===== config.mk =====
export PLATFORM = ihp-sg13g2
export DESIGN_NAME = core_run_ctrl
export DESIGN_NICKNAME = d
export VERILOG_FILES = /design/src/rtl/core_run_pkg.sv /design/src/rtl/core_run_ctrl_trace_fifo.sv /design/src/rtl/core_run_ctrl.sv
export SDC_FILE = /design/constraint.sdc
export NUM_CORES = 1
export LEC_CHECK = 0
export ABC_AREA = 1
export BUFFER_PORTS_ARGS = -buffer_cell sg13g2_buf_2
export CAP_MARGIN = 5
export CORE_ASPECT_RATIO = 0.5
export CORE_UTILIZATION = 55
export DETAILED_ROUTE_END_ITERATION = 7
export PLACE_DENSITY = 0.78
export RECOVER_POWER = 100
export SYNTH_ARGS = -nofsm -noshare
export SYNTH_HDL_FRONTEND = slang
export SYNTH_SLANG_ARGS = --single-unit

===== constraint.sdc =====
create_clock -name clk -period 3.2 [get_ports clk]
set_input_delay 0.48 -clock clk [delete_from_list [all_inputs] [get_ports clk]]
set_output_delay 0.48 -clock clk [all_outputs]
set_load 0.005 [all_outputs]

===== src/rtl/core_run_pkg.sv =====
// Shared types and constants for the core run controller.
package core_run_pkg;

  typedef enum logic [1:0] {
    IDLE = 2'd0,
    HOLD = 2'd1,
    RUN  = 2'd2,
    DONE = 2'd3
  } run_state_e;

  localparam logic [1:0] CAUSE_NONE    = 2'd0;
  localparam logic [1:0] CAUSE_HALT    = 2'd1;
  localparam logic [1:0] CAUSE_TIMEOUT = 2'd2;
  localparam logic [1:0] CAUSE_STUCK   = 2'd3;

  localparam int unsigned RD_W          = 5;
  localparam int unsigned CNT_W         = 32;
  localparam int unsigned XLEN_DEFAULT  = 32;
  localparam int unsigned TRACE_ENTRY_W = 2 * XLEN_DEFAULT + RD_W;

  // Trace entry is {pc, rd, data}
  function automatic int unsigned trace_entry_w(input int unsigned xlen);
    return 2 * xlen + RD_W;
  endfunction

  // Saturating increment for the run counters
  function automatic logic [CNT_W-1:0] sat_inc(input logic [CNT_W-1:0] v);
    return (&v) ? v : v + CNT_W'(1);
  endfunction

endpackage


===== src/rtl/core_run_ctrl_trace_fifo.sv =====
// Writeback trace FIFO: combinational head, same-cycle push/pop, drop when full.
module trace_fifo
  import core_run_pkg::*;
#(
  parameter int unsigned WIDTH = TRACE_ENTRY_W,
  parameter int unsigned DEPTH = 8,
  localparam int unsigned AW = $clog2(DEPTH),
  localparam int unsigned LW = $clog2(DEPTH) + 1
) (
  input  logic             clk,
  input  logic             reset,
  input  logic             clear,
  input  logic             push,
  input  logic [WIDTH-1:0] push_data,
  input  logic             pop,
  output logic [WIDTH-1:0] pop_data,
  output logic [LW-1:0]    level,
  output logic             full,
  output logic             empty
);

  logic [WIDTH-1:0] mem [DEPTH];
  logic [AW-1:0]    wr_ptr;
  logic [AW-1:0]    rd_ptr;
  logic             do_push_c;
  logic             do_pop_c;

  assign full     = (level == LW'(DEPTH));
  assign empty    = (level == '0);
  assign pop_data = mem[rd_ptr];

  // A pop frees a slot for a same-cycle push even when full
  always_comb begin
    do_pop_c  = pop && !empty;
    do_push_c = push && (!full || do_pop_c);
  end

  // Storage write; pointers define validity so no reset is needed here
  always_ff @(posedge clk) begin
    if (do_push_c) begin
      mem[wr_ptr] <= push_data;
    end
  end

  // Pointer and level bookkeeping; pointers wrap modulo DEPTH
  always_ff @(posedge clk) begin
    if (!reset || clear) begin
      wr_ptr <= '0;
      rd_ptr <= '0;
      level  <= '0;
    end else begin
      if (do_push_c) wr_ptr <= wr_ptr + AW'(1);
      if (do_pop_c)  rd_ptr <= rd_ptr + AW'(1);
      case ({do_push_c, do_pop_c})
        2'b10:   level <= level + LW'(1);
        2'b01:   level <= level - LW'(1);
        default: level <= level;
      endcase
    end
  end

endmodule


===== src/rtl/core_run_ctrl.sv =====
// Run controller and commit monitor for the single-cycle RISC-V core.
module core_run_ctrl
  import core_run_pkg::*;
#(
  parameter int unsigned     XLEN        = 32,
  parameter int unsigned     RESET_HOLD  = 2,
  parameter int unsigned     MAX_CYCLES  = 20,
  parameter int unsigned     STUCK_LIMIT = 4,
  parameter logic [XLEN-1:0] HALT_INSTR  = XLEN'(32'h00000073),
  parameter int unsigned     TRACE_DEPTH = 8
) (
  input  logic                           clk,
  input  logic                           reset,
  input  logic                           start,
  input  logic [XLEN-1:0]                pc_in,
  input  logic [XLEN-1:0]                instr_in,
  input  logic                           rd_we_in,
  input  logic [4:0]                     rd_addr_in,
  input  logic [XLEN-1:0]                rd_data_in,
  input  logic                           trace_rd_en,
  output logic                           core_reset,
  output logic                           running,
  output logic                           done,
  output logic [1:0]                     done_cause,
  output logic [31:0]                    cycle_count,
  output logic [31:0]                    retired_count,
  output logic                           trace_valid,
  output logic [XLEN-1:0]                trace_pc,
  output logic [4:0]                     trace_rd,
  output logic [XLEN-1:0]                trace_data,
  output logic [$clog2(TRACE_DEPTH):0]   trace_level,
  output logic                           trace_overflow
);

  localparam int unsigned ENTRY_W = trace_entry_w(XLEN);
  localparam int unsigned HOLD_W  = $clog2(RESET_HOLD + 1);
  localparam int unsigned STUCK_W = $clog2(STUCK_LIMIT + 1);

  run_state_e          state;
  logic [HOLD_W-1:0]   hold_cnt;
  logic [XLEN-1:0]     prev_pc;
  logic                prev_valid;
  logic [STUCK_W-1:0]  eq_cnt;

  logic                clear_c;
  logic                push_c;
  logic                pop_c;
  logic                halt_c;
  logic                eq_now_c;
  logic                stuck_c;
  logic                timeout_c;

  logic [ENTRY_W-1:0]  push_entry;
  logic [ENTRY_W-1:0]  head_entry;
  logic                fifo_full;
  logic                fifo_empty;

  // Run-state decode: start edge, trace push/pop and termination conditions
  always_comb begin
    clear_c   = start && ((state == IDLE) || (state == DONE));
    push_c    = (state == RUN) && rd_we_in && (rd_addr_in != 5'd0);
    pop_c     = trace_rd_en && !fifo_empty;
    halt_c    = (instr_in == HALT_INSTR);
    eq_now_c  = prev_valid && (pc_in == prev_pc);
    stuck_c   = eq_now_c && (eq_cnt == STUCK_W'(STUCK_LIMIT - 2));
    timeout_c = (cycle_count == 32'(MAX_CYCLES - 1));
  end

  // FSM with registered outputs, counters and stuck-PC detector
  always_ff @(posedge clk) begin
    if (!reset) begin
      state         <= IDLE;
      core_reset    <= 1'b1;
      running       <= 1'b0;
      done          <= 1'b0;
      done_cause    <= CAUSE_NONE;
      cycle_count   <= '0;
      retired_count <= '0;
      hold_cnt      <= '0;
      prev_pc       <= '0;
      prev_valid    <= 1'b0;
      eq_cnt        <= '0;
    end else begin
      case (state)
        IDLE, DONE: begin
          if (start) begin
            state         <= HOLD;
            core_reset    <= 1'b1;
            running       <= 1'b0;
            done          <= 1'b0;
            done_cause    <= CAUSE_NONE;
            cycle_count   <= '0;
            retired_count <= '0;
            hold_cnt      <= '0;
          end
        end
        HOLD: begin
          if (hold_cnt == HOLD_W'(RESET_HOLD - 1)) begin
            state      <= RUN;
            core_reset <= 1'b0;
            running    <= 1'b1;
            prev_valid <= 1'b0;
            eq_cnt     <= '0;
          end else begin
            hold_cnt <= hold_cnt + HOLD_W'(1);
          end
        end
        RUN: begin
          cycle_count <= sat_inc(cycle_count);
          if (push_c) retired_count <= sat_inc(retired_count);
          prev_pc    <= pc_in;
          prev_valid <= 1'b1;
          eq_cnt     <= eq_now_c ? eq_cnt + STUCK_W'(1) : '0;
          if (halt_c || stuck_c || timeout_c) begin
            state      <= DONE;
            core_reset <= 1'b1;
            running    <= 1'b0;
            done       <= 1'b1;
            if (halt_c)       done_cause <= CAUSE_HALT;
            else if (stuck_c) done_cause <= CAUSE_STUCK;
            else              done_cause <= CAUSE_TIMEOUT;
          end
        end
        default: state <= IDLE;
      endcase
    end
  end

  // Sticky overflow: a push lost because the FIFO was full and not popped
  always_ff @(posedge clk) begin
    if (!reset || clear_c) begin
      trace_overflow <= 1'b0;
    end else if (push_c && fifo_full && !pop_c) begin
      trace_overflow <= 1'b1;
    end
  end

  assign push_entry = {pc_in, rd_addr_in, rd_data_in};

  trace_fifo #(
    .WIDTH (ENTRY_W),
    .DEPTH (TRACE_DEPTH)
  ) u_trace_fifo (
    .clk       (clk),
    .reset     (reset),
    .clear     (clear_c),
    .push      (push_c),
    .push_data (push_entry),
    .pop       (trace_rd_en),
    .pop_data  (head_entry),
    .level     (trace_level),
    .full      (fifo_full),
    .empty     (fifo_empty)
  );

  assign trace_valid = !fifo_empty;
  assign trace_pc    = head_entry[ENTRY_W-1 -: XLEN];
  assign trace_rd    = head_entry[XLEN +: 5];
  assign trace_data  = head_entry[XLEN-1:0];

endmodule


Word level (Yosys, flattened, before mapping)
Memory sizes are Yosys's and may differ from the RTL's. A register that Yosys moved wholly into a read port is not among the register bits. Index checks and enable logic that the tools add are counted.

Register bits after elaboration: 120. Latch bits: 0. RAM bits: 552. Memory bits (read-only): 0. Bits of input ports: 106. Output and inout port bits: 144. Word-level logic and storage cells: 111. Memories: 1.

Memories: u_trace_fifo.mem (depth 8, width 69, read ports 1, clocked after Yosys merged registers in 1, write ports 1, line core_run_ctrl_trace_fifo.sv:22) `logic [WIDTH-1:0] mem [DEPTH];`.

Add/sub/neg operators: 8. Multipliers: 0. Div/mod/pow operators: 0. Order comparisons: 0. Equality and inequality tests: 18. Shifts and indexed selects: 0. Mux-type cells: 35. Bitwise logic cells: 0. Reduce and logical (&&, ||, !) cells: 34.

Operator list (count): 32-bit two-way mux (4); 32-bit case mux with 2 select lines (2); 32-bit by 1-bit adder with 32-bit output, second input constant (2); 32-bit AND reduction (2); 32-bit == test (1); 32-bit by 5-bit == test with 1-bit output, second input constant (1); 32-bit by 7-bit == test with 1-bit output, second input constant (1); 2-bit two-way mux (7); 3-bit two-way mux (4); 2-bit != test, second input constant (6); 3-bit AND reduction (4); 3-bit by 1-bit adder with 3-bit output, second input constant (3); 1-bit logical AND (9); 1-bit two-way mux (9); 2-bit case mux with 2 select lines (2); 4-bit case mux with 2 select lines (1); 2-bit nonzero test (4); 2-bit by 1-bit == test with 1-bit output, second input constant (3); 2-bit == test, second input constant (3); 1-bit case mux with 3 select lines (2); 2-bit case mux with 3 select lines (1); 3-bit case mux with 2 select lines (1); 1-bit logical OR (5); 5-bit nonzero test (1); other kinds (13) (17).

Longest topological paths before layout
Gate-level depths: netlist of run 1.

Word-level depth: 7. Mapped depth: 23. Mapped depth without buffers: 19.

Hierarchy
A second synthesis of run 1 with hierarchy kept.

Cell total of the unflattened synthesis: 4024. Area, all modules: 62411.8 um2.

By module, submodules not included: trace_fifo (times used 1, cells an instance 3159, area each 50725.4 um2, seq. area each 27678.7 um2); core_run_ctrl (times used 1, cells an instance 865, area each 11686.4 um2, seq. area each 5388.8 um2).

Worst setup path after synthesis of run 1
Ideal clock, no wire load.

Path type: flip-flop to flip-flop. Start: register cycle_count[0]. End: register cycle_count[21]. Setup time: 0.120 ns. Arrival: 2.139 ns. Data required time: 3.080 ns. Slack: 0.941 ns. Stages on the path, launching flop included: 24. Path buffers: 7. Clock period less this slack: 2.259 ns. Cell sequence: dfrbpq_1 -> nand2_2 -> nor3_2 -> nand4_1 -> buf_4 -> nor3_2 -> nand4_1 -> buf_4 -> nor3_2 -> nand4_1 -> buf_4 -> nor3_2 -> nand4_1 -> buf_4 -> nor3_2 -> nand4_1 -> nand2_2 -> buf_8 -> nand3_1 -> buf_4 -> buf_8 -> nor2_2 -> nor2b_1 -> nor2_2.

Cells in the longest elaborated chain, start to end: 3. Elaborated cells on any way between the ends: 6. Those cells by class: 1 x add/sub; 1 x eq/ne; 2 x mux; 2 x reduce/logical.

RTL lines: from (decl) (line core_run_ctrl.sv:25) `output logic [31:0] cycle_count,`; from (signal assigned) (line core_run_ctrl.sv:109) `cycle_count <= sat_inc(cycle_count);`; 32-bit by 1-bit adder with 32-bit output or 32-bit AND reduction (tied branches) (line core_run_pkg.sv:28) `return (&v) ? v : v + CNT_W'(1);`; 32-bit two-way mux or 2-bit != test (tied branches); 32-bit case mux with 2 select lines or 3-bit AND reduction (tied branches).

Parallel ways exist; a longest one is shown, timed or not. The select of a mux whose other input is x is not followed. A chain may end at the register's enable or synchronous reset.

Worst setup path after layout of run 1
Start: register retired_count[1]. End: register retired_count[31].

Cells in the longest elaborated chain, start to end: 4. Elaborated cells on any way between the ends: 7. Those cells by class: 1 x add/sub; 1 x eq/ne; 3 x mux; 2 x reduce/logical.

RTL lines: from (decl) (line core_run_ctrl.sv:26) `output logic [31:0] retired_count,`; from (signal assigned) (line core_run_ctrl.sv:110) `if (push_c) retired_count <= sat_inc(retired_count);`; 32-bit by 1-bit adder with 32-bit output (line core_run_pkg.sv:28); 32-bit two-way mux (line core_run_pkg.sv:28); 32-bit two-way mux (line core_run_ctrl.sv:110); 32-bit case mux with 2 select lines (line core_run_ctrl.sv:84) `case (state)`.

Parallel ways exist; a longest one is shown, timed or not. The select of a mux whose other input is x is not followed.

==> results.py, run 1 <==
metrics = {
    "logic_synthesis": {
        "syn_avg_cell_area_um2": 15.4,
        "synth.top_cells.by_count": "o21ai_1 (1,014), nand2_1 (696), dfrbpq_1 (675)",
        "synth_top_cell_by_area": "dfrbpq_1",
        "synth_top_area_share": 0.556,
        "synth_area_leaders": "dfrbpq_1 (56%), o21ai_1 (15%), nand2_1 (8.5%)",
        "synth_area_um2": 59500,
        "ys_seq_area_frac": 0.556,
        "synthCells": 3852,
        "synth_comb_area_leader": "compound AO/OA/AOI/OAI gates",
        "synth_compound_area_frac": 0.195,
        "ys_warn_count": 1,
        "synthSimpleGateAreaFrac": 0.152,
        "synth_xor_area_frac": 0.00463,
        "synth.area.mux_share": 0.0210,
        "yosys.cell_count.top_type": "o21ai_1",
        "synthDistinctLibCells": 33,
        "synth_ff_type": "dfrbpq_1",
        "ys_ff_latch": 675,
    },
    "die": {
        "chipWidth_um": 500,
        "die_h_um": 268,
        "core-area_um2": 107000,
        "ioPinCount": 250,
        "rows": 61,
        "n_tap_cell": 0,
        "initial_core_util": 0.555,
        "die-area_um2": 134000,
    },
    "pwr": {
        "power_density_nw_per_um2": 336,
        "p_leak_uw": 2.56,
        "p_total_uw": 24400,
        "ir_worst_vdd_uv": 15300,
    },
    "cts": {
        "clk_path_buf_depth": 3,
        "htreeDepth": 4,
        "numCtsBuffers": 102,
        "cts_resized": 0,
        "path_clk_slew_ns": 0.02,
        "clk_latency_ns": 0.34,
        "cts_tree": "built",
        "cts_root_buf": "buf_16",
        "cts_hold_buf": 0,
        "clkSinkCount": 675,
    },
    "drt": {
        "route.metal4.wl_mm": 5.46,
        "metal2Wirelength_mm": 64.4,
        "drt-total-wl_mm": 125,
        "drc_errors": 0,
        "ant_nets": 0,
        "drtPass1Iterations": 5,
        "viasPerCell": 5.79,
        "num_vias": 29153,
        "dr_wl_metal3_mm": 55.1,
        "wire_per_inst_um": 24.8,
        "drt_iter0_drc": 1733,
    },
    "critical_path": {
        "rr_startpoint": "retired_count[1]",
        "crit_arrival_ns": 3.09,
        "rrSetupSlack_ns": 0.31,
        "r2r-end": "retired_count[31]",
        "end_kind": "register",
        "rr_worst_depth": 19,
        "crit_path_start_kind": "register",
        "worstPathRequired_ns": 3.40,
        "crit_fanout": 7,
        "crit_type": "register to register",
    },
    "status": {
        "failed_checks": "max-fanout violations",
        "outcome": "finished with violations",
    },
    "worst_hold_path": {
        "hp-class": "register to register",
        "min_path_cells": 2,
        "hold_end": "u_trace_fifo.mem[1][11]",
        "min_from": "u_trace_fifo.mem[1][11]",
    },
    "timing": {
        "worstMarginPinSlew_ns": 0.592,
        "period_minus_slack_ns": 2.89,
        "drv_slew": 0,
        "whs_ns": 0.286,
        "setup_viol": 0,
        "maxClockFrequency_mhz": 347,
        "final.period_utilization": 0.902,
        "rsz0062_at_grt": "false",
        "final_hold_viol_count": 0,
        "finalSetupTns_ns": 0,
        "fin_skew_ns": 0.00988,
        "relSlewSlack": 0.764,
        "drv_fanout": 1,
    },
    "global_routing": {
        "grt_pass1_wl_mm": 194,
        "grt_util_all_layers": 0.117,
        "grt_pass1_vias": 28800,
        "grt_max_degree": 17,
        "antenna_found_initial": 0,
        "grt_overflow": 0,
    },
    "cells_and_area": {
        "fin_nets": 5133,
        "syn_to_final_growth_pct": 21.8,
        "multiInputGateArea_um2": 22200,
        "seq_area_um2": 33100,
        "drive_above_1_share": 0.0478,
        "num_antenna_cells": 0,
        "fillCellCount": 5258,
        "final_util": 0.677,
    },
    "placement": {
        "io_buffers": 249,
        "gp_congestion": 0.571,
        "place_hpwl_mm": 94.7,
    },
    "job": {
        "max-cap-violations": 0,
    },
}
[power by group]
part	total, uW	switching, uW	internal (uW)
sequential	13400	436	12900
combinational	3230	1980	1250
clock	7780	2610	5170
total	24400	5020	19400
[worst max-delay path: stages (launching register included)]
cell      delay, ns
dfrbpq_1       0.22
nand3_1        0.17
nor3_2         0.13
nand4_1        0.21
nor3_1         0.16
nand4_1        0.19
nor3_2         0.12
nand4_1        0.20
nor3_1         0.18
nand4_1        0.12
buf_2          0.12
nor3_2         0.12
nand4_1        0.11
nand2_1        0.13
nand2_1        0.08
buf_1          0.14
buf_1          0.11
buf_1          0.13
nand2_1        0.05
a21oi_1        0.06
[flip-flops by register name, indices dropped and copies added, names as in the netlist, named ones only]
register	cells
core_reset	1
cycle_count	32
done	1
done_cause	2
eq_cnt	3
hold_cnt	2
prev_pc	32
prev_valid	1
retired_count	32
running	1
state	2
trace_overflow	1
u_trace_fifo.level	4
u_trace_fifo.mem	552
u_trace_fifo.rd_ptr	3
u_trace_fifo.wr_ptr	3
[how the worst max path moves through the flow]
stage	startpoint	end	slack, ns
4_1_cts	cycle_count[0]	cycle_count[23]	0.12
5_1_grt	retired_count[1]	retired_count[31]	0.03
6_report	retired_count[1]	retired_count[31]	0.31
2_1_floorplan	cycle_count[0]	cycle_count[21]	0.94
3_3_place_gp	rd_addr_in[2]	u_trace_fifo.mem[1][19]	0.28
3_5_place_dp	cycle_count[0]	cycle_count[27]	0.17
[cell type report]
type,instances,area share
Tie cell,675,0.0676
Timing Repair Buffer,708,0.0739
Inverter,335,0.0252
Sequential cell,675,0.456
Multi-Input combinational cell,2530,0.306
Clock buffer,114,0.0713
[cells by family after synthesis]
group	count (synthesis)
other	1
buffers and inverters	646
flip-flops	675
XOR/XNOR	19
AO/OA/AOI/OAI	1275
multiplexers	69
AND/OR/NAND/NOR	1167
[per-layer routing]
metal,track usage,part of all wire
Metal5,0,0.00022
Metal4,0.00372,0.044
Metal2,0.283,0.52
Metal3,0.191,0.44
[timing repair]
item                       4_1_cts  5_1_grt
setup endpoints to repair        0       19
hold endpoints to repair         0        0
setup buffers                    0        7
[placed cells by master (no fill, tap or decap)]
cell,synthesis,layout
a21o_1,1,1
a21oi_1,250,250
a21oi_2,2,2
a221oi_1,4,4
a22oi_1,4,4
and2_1,3,3
and3_1,2,2
and4_1,1,1
buf_1,288,596
buf_16,0,114
buf_2,7,111
buf_8,3,1
dfrbpq_1,675,675
inv_1,335,335
mux2_1,69,69
nand2_1,696,696
nand2_2,2,2
nand2b_1,25,25
nand3_1,43,43
nand3b_1,3,3
nand4_1,46,46
nor2_1,278,279
nor2_2,4,3
nor2b_1,15,15
nor3_1,15,17
nor3_2,10,8
nor4_1,22,22
o21ai_1,1014,1014
or2_1,1,1
or3_1,1,1
tiehi,1,675
xnor2_1,9,9
xor2_1,10,10
[metrics by stage]
step           instance area (um^2)  instances  worst slack, ns
2_1_floorplan                 64400       4526            0.941
3_3_place_gp                  67600       4916            0.285
3_5_place_dp                  67600       4916            0.170
4_1_cts                       72800       5030            0.124
5_1_grt                       72500       5037           0.0336
6_report                      72500       5037            0.315
Power figures use the tool's default switching activity.
==> run 2: changes to the inputs <==
--- a/config.mk
+++ b/config.mk
@@ -13,4 +13,6 @@
 export DETAILED_ROUTE_END_ITERATION = 7
+export GPL_ROUTABILITY_DRIVEN = 0
 export PLACE_DENSITY = 0.78
 export RECOVER_POWER = 100
+export SETUP_SLACK_MARGIN = 0.15
 export SYNTH_ARGS = -nofsm -noshare
--- a/constraint.sdc
+++ b/constraint.sdc
@@ -3,2 +3,2 @@
 set_output_delay 0.48 -clock clk [all_outputs]
-set_load 0.005 [all_outputs]
+set_load 0.01 [all_outputs]
==> results.py, run 2 (synthesized netlist as in run 1, its figures left out) <==
metrics = {
    "drt": {
        "wire_per_inst_um": 24.7,
        "ant_nets": 0,
        "num_vias": 29022,
        "drt-total-wl_mm": 125,
        "drtPass1Iterations": 5,
        "drt_iter0_drc": 1636,
        "drc_errors": 0,
        "viasPerCell": 5.75,
    },
    "die": {
        "core-area_um2": 107000,
        "chipWidth_um": 500,
        "rows": 61,
        "n_tap_cell": 0,
        "ioPinCount": 250,
        "die_h_um": 268,
        "die-area_um2": 134000,
        "initial_core_util": 0.555,
    },
    "critical_path": {
        "critPathMaxStageDelay_ns": 0.22,
        "worstPathRequired_ns": 3.41,
        "crit_path_start_kind": "register",
        "critPathSlowestCell": "dfrbpq_1",
        "worstPathCellList": "nand2_2, nor3_2, nand4_1, buf_2, nor3_2, nand4_1, nor3_2, nand4_1, buf_2, nor3_2, nand4_1, nor3_2, nand4_1, nand2_1, nand2_1, nor2_2, buf_1, a21oi_1, nor2_1",
        "crit_fanout": 8,
        "end_kind": "register",
        "crit_arrival_ns": 3.07,
        "crit_type": "register to register",
    },
    "cts": {
        "cts_hold_buf": 0,
        "clkSinkCount": 675,
        "cts_tree": "built",
        "htreeDepth": 4,
        "clk_latency_ns": 0.34,
        "path_clk_slew_ns": 0.02,
        "cts_root_buf": "buf_16",
        "clk_path_buf_depth": 3,
        "numCtsBuffers": 102,
        "cts_resized": 0,
    },
    "placement": {
        "dp_worst_setup_slack_ns": 0.137,
        "place_hpwl_mm": 94.2,
        "io_buffers": 249,
    },
    "cells_and_area": {
        "final_cell_mix": "o21ai_1 (1,014), nand2_1 (697), dfrbpq_1 (675), tiehi (675), buf_1 (597)",
        "num_antenna_cells": 0,
        "syn_to_final_growth_pct": 22.0,
        "fin_nets": 5145,
        "final_common_cell": "o21ai_1",
        "regMostFlops": "u_trace_fifo.mem",
        "drive_above_1_share": 0.0501,
        "final_util": 0.678,
        "largest_reg_flops": 552,
    },
    "global_routing": {
        "grt_util_all_layers": 0.117,
        "grt_pass1_vias": 28870,
        "grt_pass1_wl_mm": 194,
        "grt_overflow": 0,
        "grt_max_degree": 17,
        "antenna_found_initial": 0,
    },
    "status": {
        "outcome": "finished with violations",
        "failed_checks": "max-fanout violations",
    },
    "pwr": {
        "p_leak_uw": 2.57,
        "ir_worst_vdd_uv": 12600,
        "power_density_nw_per_um2": 337,
    },
    "timing": {
        "drv_fanout": 1,
        "finalSetupTns_ns": 0,
        "setup_viol": 0,
        "layout_setup_ws_ns": 0.340,
        "final_hold_viol_count": 0,
        "relSlewSlack": 0.730,
        "rsz0062_at_grt": "false",
        "worstMarginPinSlew_ns": 0.676,
        "drv_slew": 0,
        "maxClockFrequency_mhz": 350,
        "period_minus_slack_ns": 2.86,
        "fin_skew_ns": 0.0110,
        "final.period_utilization": 0.894,
    },
    "job": {
        "max-cap-violations": 0,
    },
    "worst_hold_path": {
        "hp-class": "register to register",
    },
}
run 2: routing by layer:
metal   GRT usage  wire length (um)
Metal2      0.284             64800
Metal3      0.189             55100
Metal4    0.00387              4770
Metal5          0                41
run 2: final timing paths:
path	from	slack (ns)	cells past startpoint	to
max	cycle_count[0]	0.34	19	cycle_count[28]
min	u_trace_fifo.mem[1][22]	0.29	2	u_trace_fifo.mem[1][22]
max reg2reg	cycle_count[0]	0.34	19	cycle_count[28]
min reg2reg	u_trace_fifo.mem[1][22]	0.29	2	u_trace_fifo.mem[1][22]
run 2: layout make-up:
type	instances	area (um^2)
fillers	5209	34500
flip-flops and latches	675	33100
multi-input cells	2530	22200
repair buffers	720	5450
clock buffers	114	5170
tie cells	675	4900
inverters	335	1820
run 2: worst max-delay path, delay by kind of cell, from the launching register on:
| family | cells | cell delay, ns |
|---|---|---|
| compound gates | 1 | 0.08 |
| buf+inv | 3 | 0.42 |
| simple gates | 15 | 2.01 |
| flops | 1 | 0.22 |
run 2: metrics by stage:
stage	std cells	instance area [um^2]	total power [uW]	hold WS (ns)
after floorplan	4526	64400	15600	0.265
after global placement	4919	67700	16700	0.276
after detailed placement	4920	67700	16900	0.281
after CTS	5036	72900	24600	0.289
after global routing	5049	72600	25300	0.293
final	5049	72600	24500	0.285
run 2: what timing repair did:
action / in CTS / in global routing
hold endpoints to repair: 0 / 0
endpoints found under the setup margin: 9 / 56
setup buffers: 2 / 13
pin swaps: 0 / 3
run 2: power by group:
part / internal (uW) / total [uW] / switching (uW)
Sequential: 12900 / 13400 / 441
Combinational: 1260 / 3350 / 2090
Clock: 5160 / 7740 / 2580
==> run 3: changes to the inputs <==
--- a/config.mk
+++ b/config.mk
@@ -11,2 +11,3 @@
 export CORE_ASPECT_RATIO = 0.5
+export CORE_MARGIN = 25
 export CORE_UTILIZATION = 55
@@ -16,2 +17,3 @@
 export RECOVER_POWER = 100
+export REMOVE_ABC_BUFFERS = 1
 export SETUP_SLACK_MARGIN = 0.15
==> constraint.sdc (replaced) <==
create_clock -name clk -period 3.2 [get_ports clk]
set_input_delay 0.32 -clock clk [delete_from_list [all_inputs] [get_ports clk]]
set_output_delay 0.32 -clock clk [all_outputs]
set_load 0.01 [all_outputs]
==> results.py, run 3 (synthesized netlist as in run 1, its figures left out) <==
metrics = {
    "critical_path": {
        "end_kind": "register",
        "crit_fanout": 8,
        "rr_startpoint": "cycle_count[0]",
        "worstPathRequired_ns": 3.41,
        "crit_type": "register to register",
        "rrSetupSlack_ns": 0.34,
        "r2r-end": "cycle_count[1]",
        "rr_worst_depth": 20,
        "crit_path_start_kind": "register",
        "crit_arrival_ns": 3.07,
    },
    "drt": {
        "wire_per_inst_um": 24.8,
        "ant_nets": 0,
        "drt_iter0_drc": 1991,
        "dr_wl_metal3_mm": 52.0,
        "drtPass1Iterations": 5,
        "viasPerCell": 5.76,
        "drc_errors": 0,
        "num_vias": 29038,
        "metal2Wirelength_mm": 67.8,
        "route.metal4.wl_mm": 5.19,
        "drt-total-wl_mm": 125,
    },
    "timing": {
        "worstMarginPinSlew_ns": 0.421,
        "final_hold_viol_count": 0,
        "finalSetupTns_ns": 0,
        "rsz0062_at_grt": "true",
        "period_minus_slack_ns": 2.86,
        "fin_skew_ns": 0.00992,
        "maxClockFrequency_mhz": 350,
        "setup_viol": 0,
        "final.period_utilization": 0.893,
        "drv_fanout": 1,
        "relSlewSlack": 0.832,
        "drv_slew": 0,
        "whs_ns": 0.178,
    },
    "cells_and_area": {
        "multiInputGateArea_um2": 22200,
        "num_antenna_cells": 0,
        "drive_above_1_share": 0.0496,
        "largest_reg_flops": 552,
        "regMostFlops": "u_trace_fifo.mem",
        "final_common_cell": "o21ai_1",
        "syn_to_final_growth_pct": 21.9,
        "fillCellCount": 5275,
        "final_cell_mix": "o21ai_1 (1,014), nand2_1 (696), dfrbpq_1 (675), tiehi (675), buf_1 (590)",
        "seq_area_um2": 33100,
        "finalNonFillerCells": 5038,
        "fin_nets": 5134,
    },
    "pwr": {
        "ir_worst_vdd_uv": 16900,
        "p_total_uw": 24500,
        "power_density_nw_per_um2": 338,
        "p_leak_uw": 2.55,
    },
    "die": {
        "n_tap_cell": 0,
        "initial_core_util": 0.555,
        "die-area_um2": 146000,
        "die_h_um": 283,
        "chipWidth_um": 515,
        "core-area_um2": 107000,
        "ioPinCount": 250,
        "rows": 61,
    },
    "global_routing": {
        "grt_pass1_wl_mm": 194,
        "grt_max_degree": 17,
        "grt_overflow": 0,
        "grt_util_all_layers": 0.108,
        "grt_pass1_vias": 28793,
        "antenna_found_initial": 0,
    },
    "placement": {
        "place_hpwl_mm": 95.5,
        "io_buffers": 249,
        "dp_cells": 4907,
    },
    "status": {
        "failed_checks": "max-fanout violations",
        "outcome": "finished with violations",
    },
    "cts": {
        "htreeDepth": 4,
        "cts_hold_buf": 0,
        "path_clk_slew_ns": 0.03,
        "cts_tree": "built",
        "numCtsBuffers": 102,
        "clk_path_buf_depth": 3,
        "cts_root_buf": "buf_16",
        "clk_latency_ns": 0.34,
        "clkSinkCount": 675,
    },
    "worst_hold_path": {
        "min_path_cells": 3,
        "hold_end": "prev_pc[4]",
        "hp-class": "input pin to register",
        "min_from": "pc_in[4]",
    },
    "job": {
        "max-cap-violations": 0,
    },
}
==> run 3: area by class of cell <==
| class | instances | share of cell area |
|---|---|---|
| Clock buffer | 114 | 0.0713 |
| Inverter | 335 | 0.0251 |
| Tie cell | 675 | 0.0676 |
| Sequential cell | 675 | 0.456 |
| Multi-Input combinational cell | 2530 | 0.306 |
| Timing Repair Buffer | 709 | 0.0741 |
==> run 3: timing repair <==
item                       in CTS  in global routing
resized for setup               0                  1
setup buffers                   4                 13
setup endpoints to repair      14                 56
pin swaps                       0                  5
==> run 3: worst max-delay path, stage by stage (launching register included) <==
cell and delay [ns]:
dfrbpq_1 0.22, nand2_2 0.12, nor3_2 0.10, nand4_1 0.12
buf_2 0.13, nor3_2 0.09, nand4_1 0.23, nor3_2 0.14
nand4_1 0.21, nor3_2 0.13, nand4_1 0.13, buf_2 0.12
nor3_2 0.10, nand4_1 0.17, nand2_1 0.19, nand3_1 0.13
buf_4 0.12, buf_2 0.13, nor2_1 0.07, nor2b_1 0.04
nor2_1 0.05
==> run 3: metrics by stage <==
| stage | instance area, um^2 | utilization | setup WS (ns) |
|---|---|---|---|
| 4_1_cts | 72800 | 0.679 | 0.231 |
| 5_1_grt | 72500 | 0.677 | 0.0424 |
| 6_report | 72500 | 0.677 | 0.343 |
| 3_5_place_dp | 67600 | 0.631 | 0.0901 |
| 2_1_floorplan | 62000 | - | -4.05 |
| 3_3_place_gp | 67600 | 0.631 | 0.282 |
==> run 3: how the worst max path moves through the flow <==
stage,from,depth (start not counted),to,slack (ns)
final,cycle_count[0],20,cycle_count[1],0.34
after global routing,cycle_count[0],20,cycle_count[1],0.04
after CTS,retired_count[1],18,retired_count[4],0.23
after detailed placement,cycle_count[0],17,cycle_count[1],0.09
after global placement,cycle_count[0],17,cycle_count[1],0.28
after floorplan,register,5,trace_pc[30],-4.05
==> run 3: where the power goes <==
group | internal (uW) | total [uW] | switching (uW)
clock | 5160 | 7750 | 2580
sequential | 12900 | 13400 | 429
combinational | 1260 | 3360 | 2100
==> run 3: per-layer routing <==
metal	share of wire	GRT usage
Metal2	0.54	0.277
Metal3	0.42	0.163
Metal4	0.041	0.00338
Metal5	0.0012	0
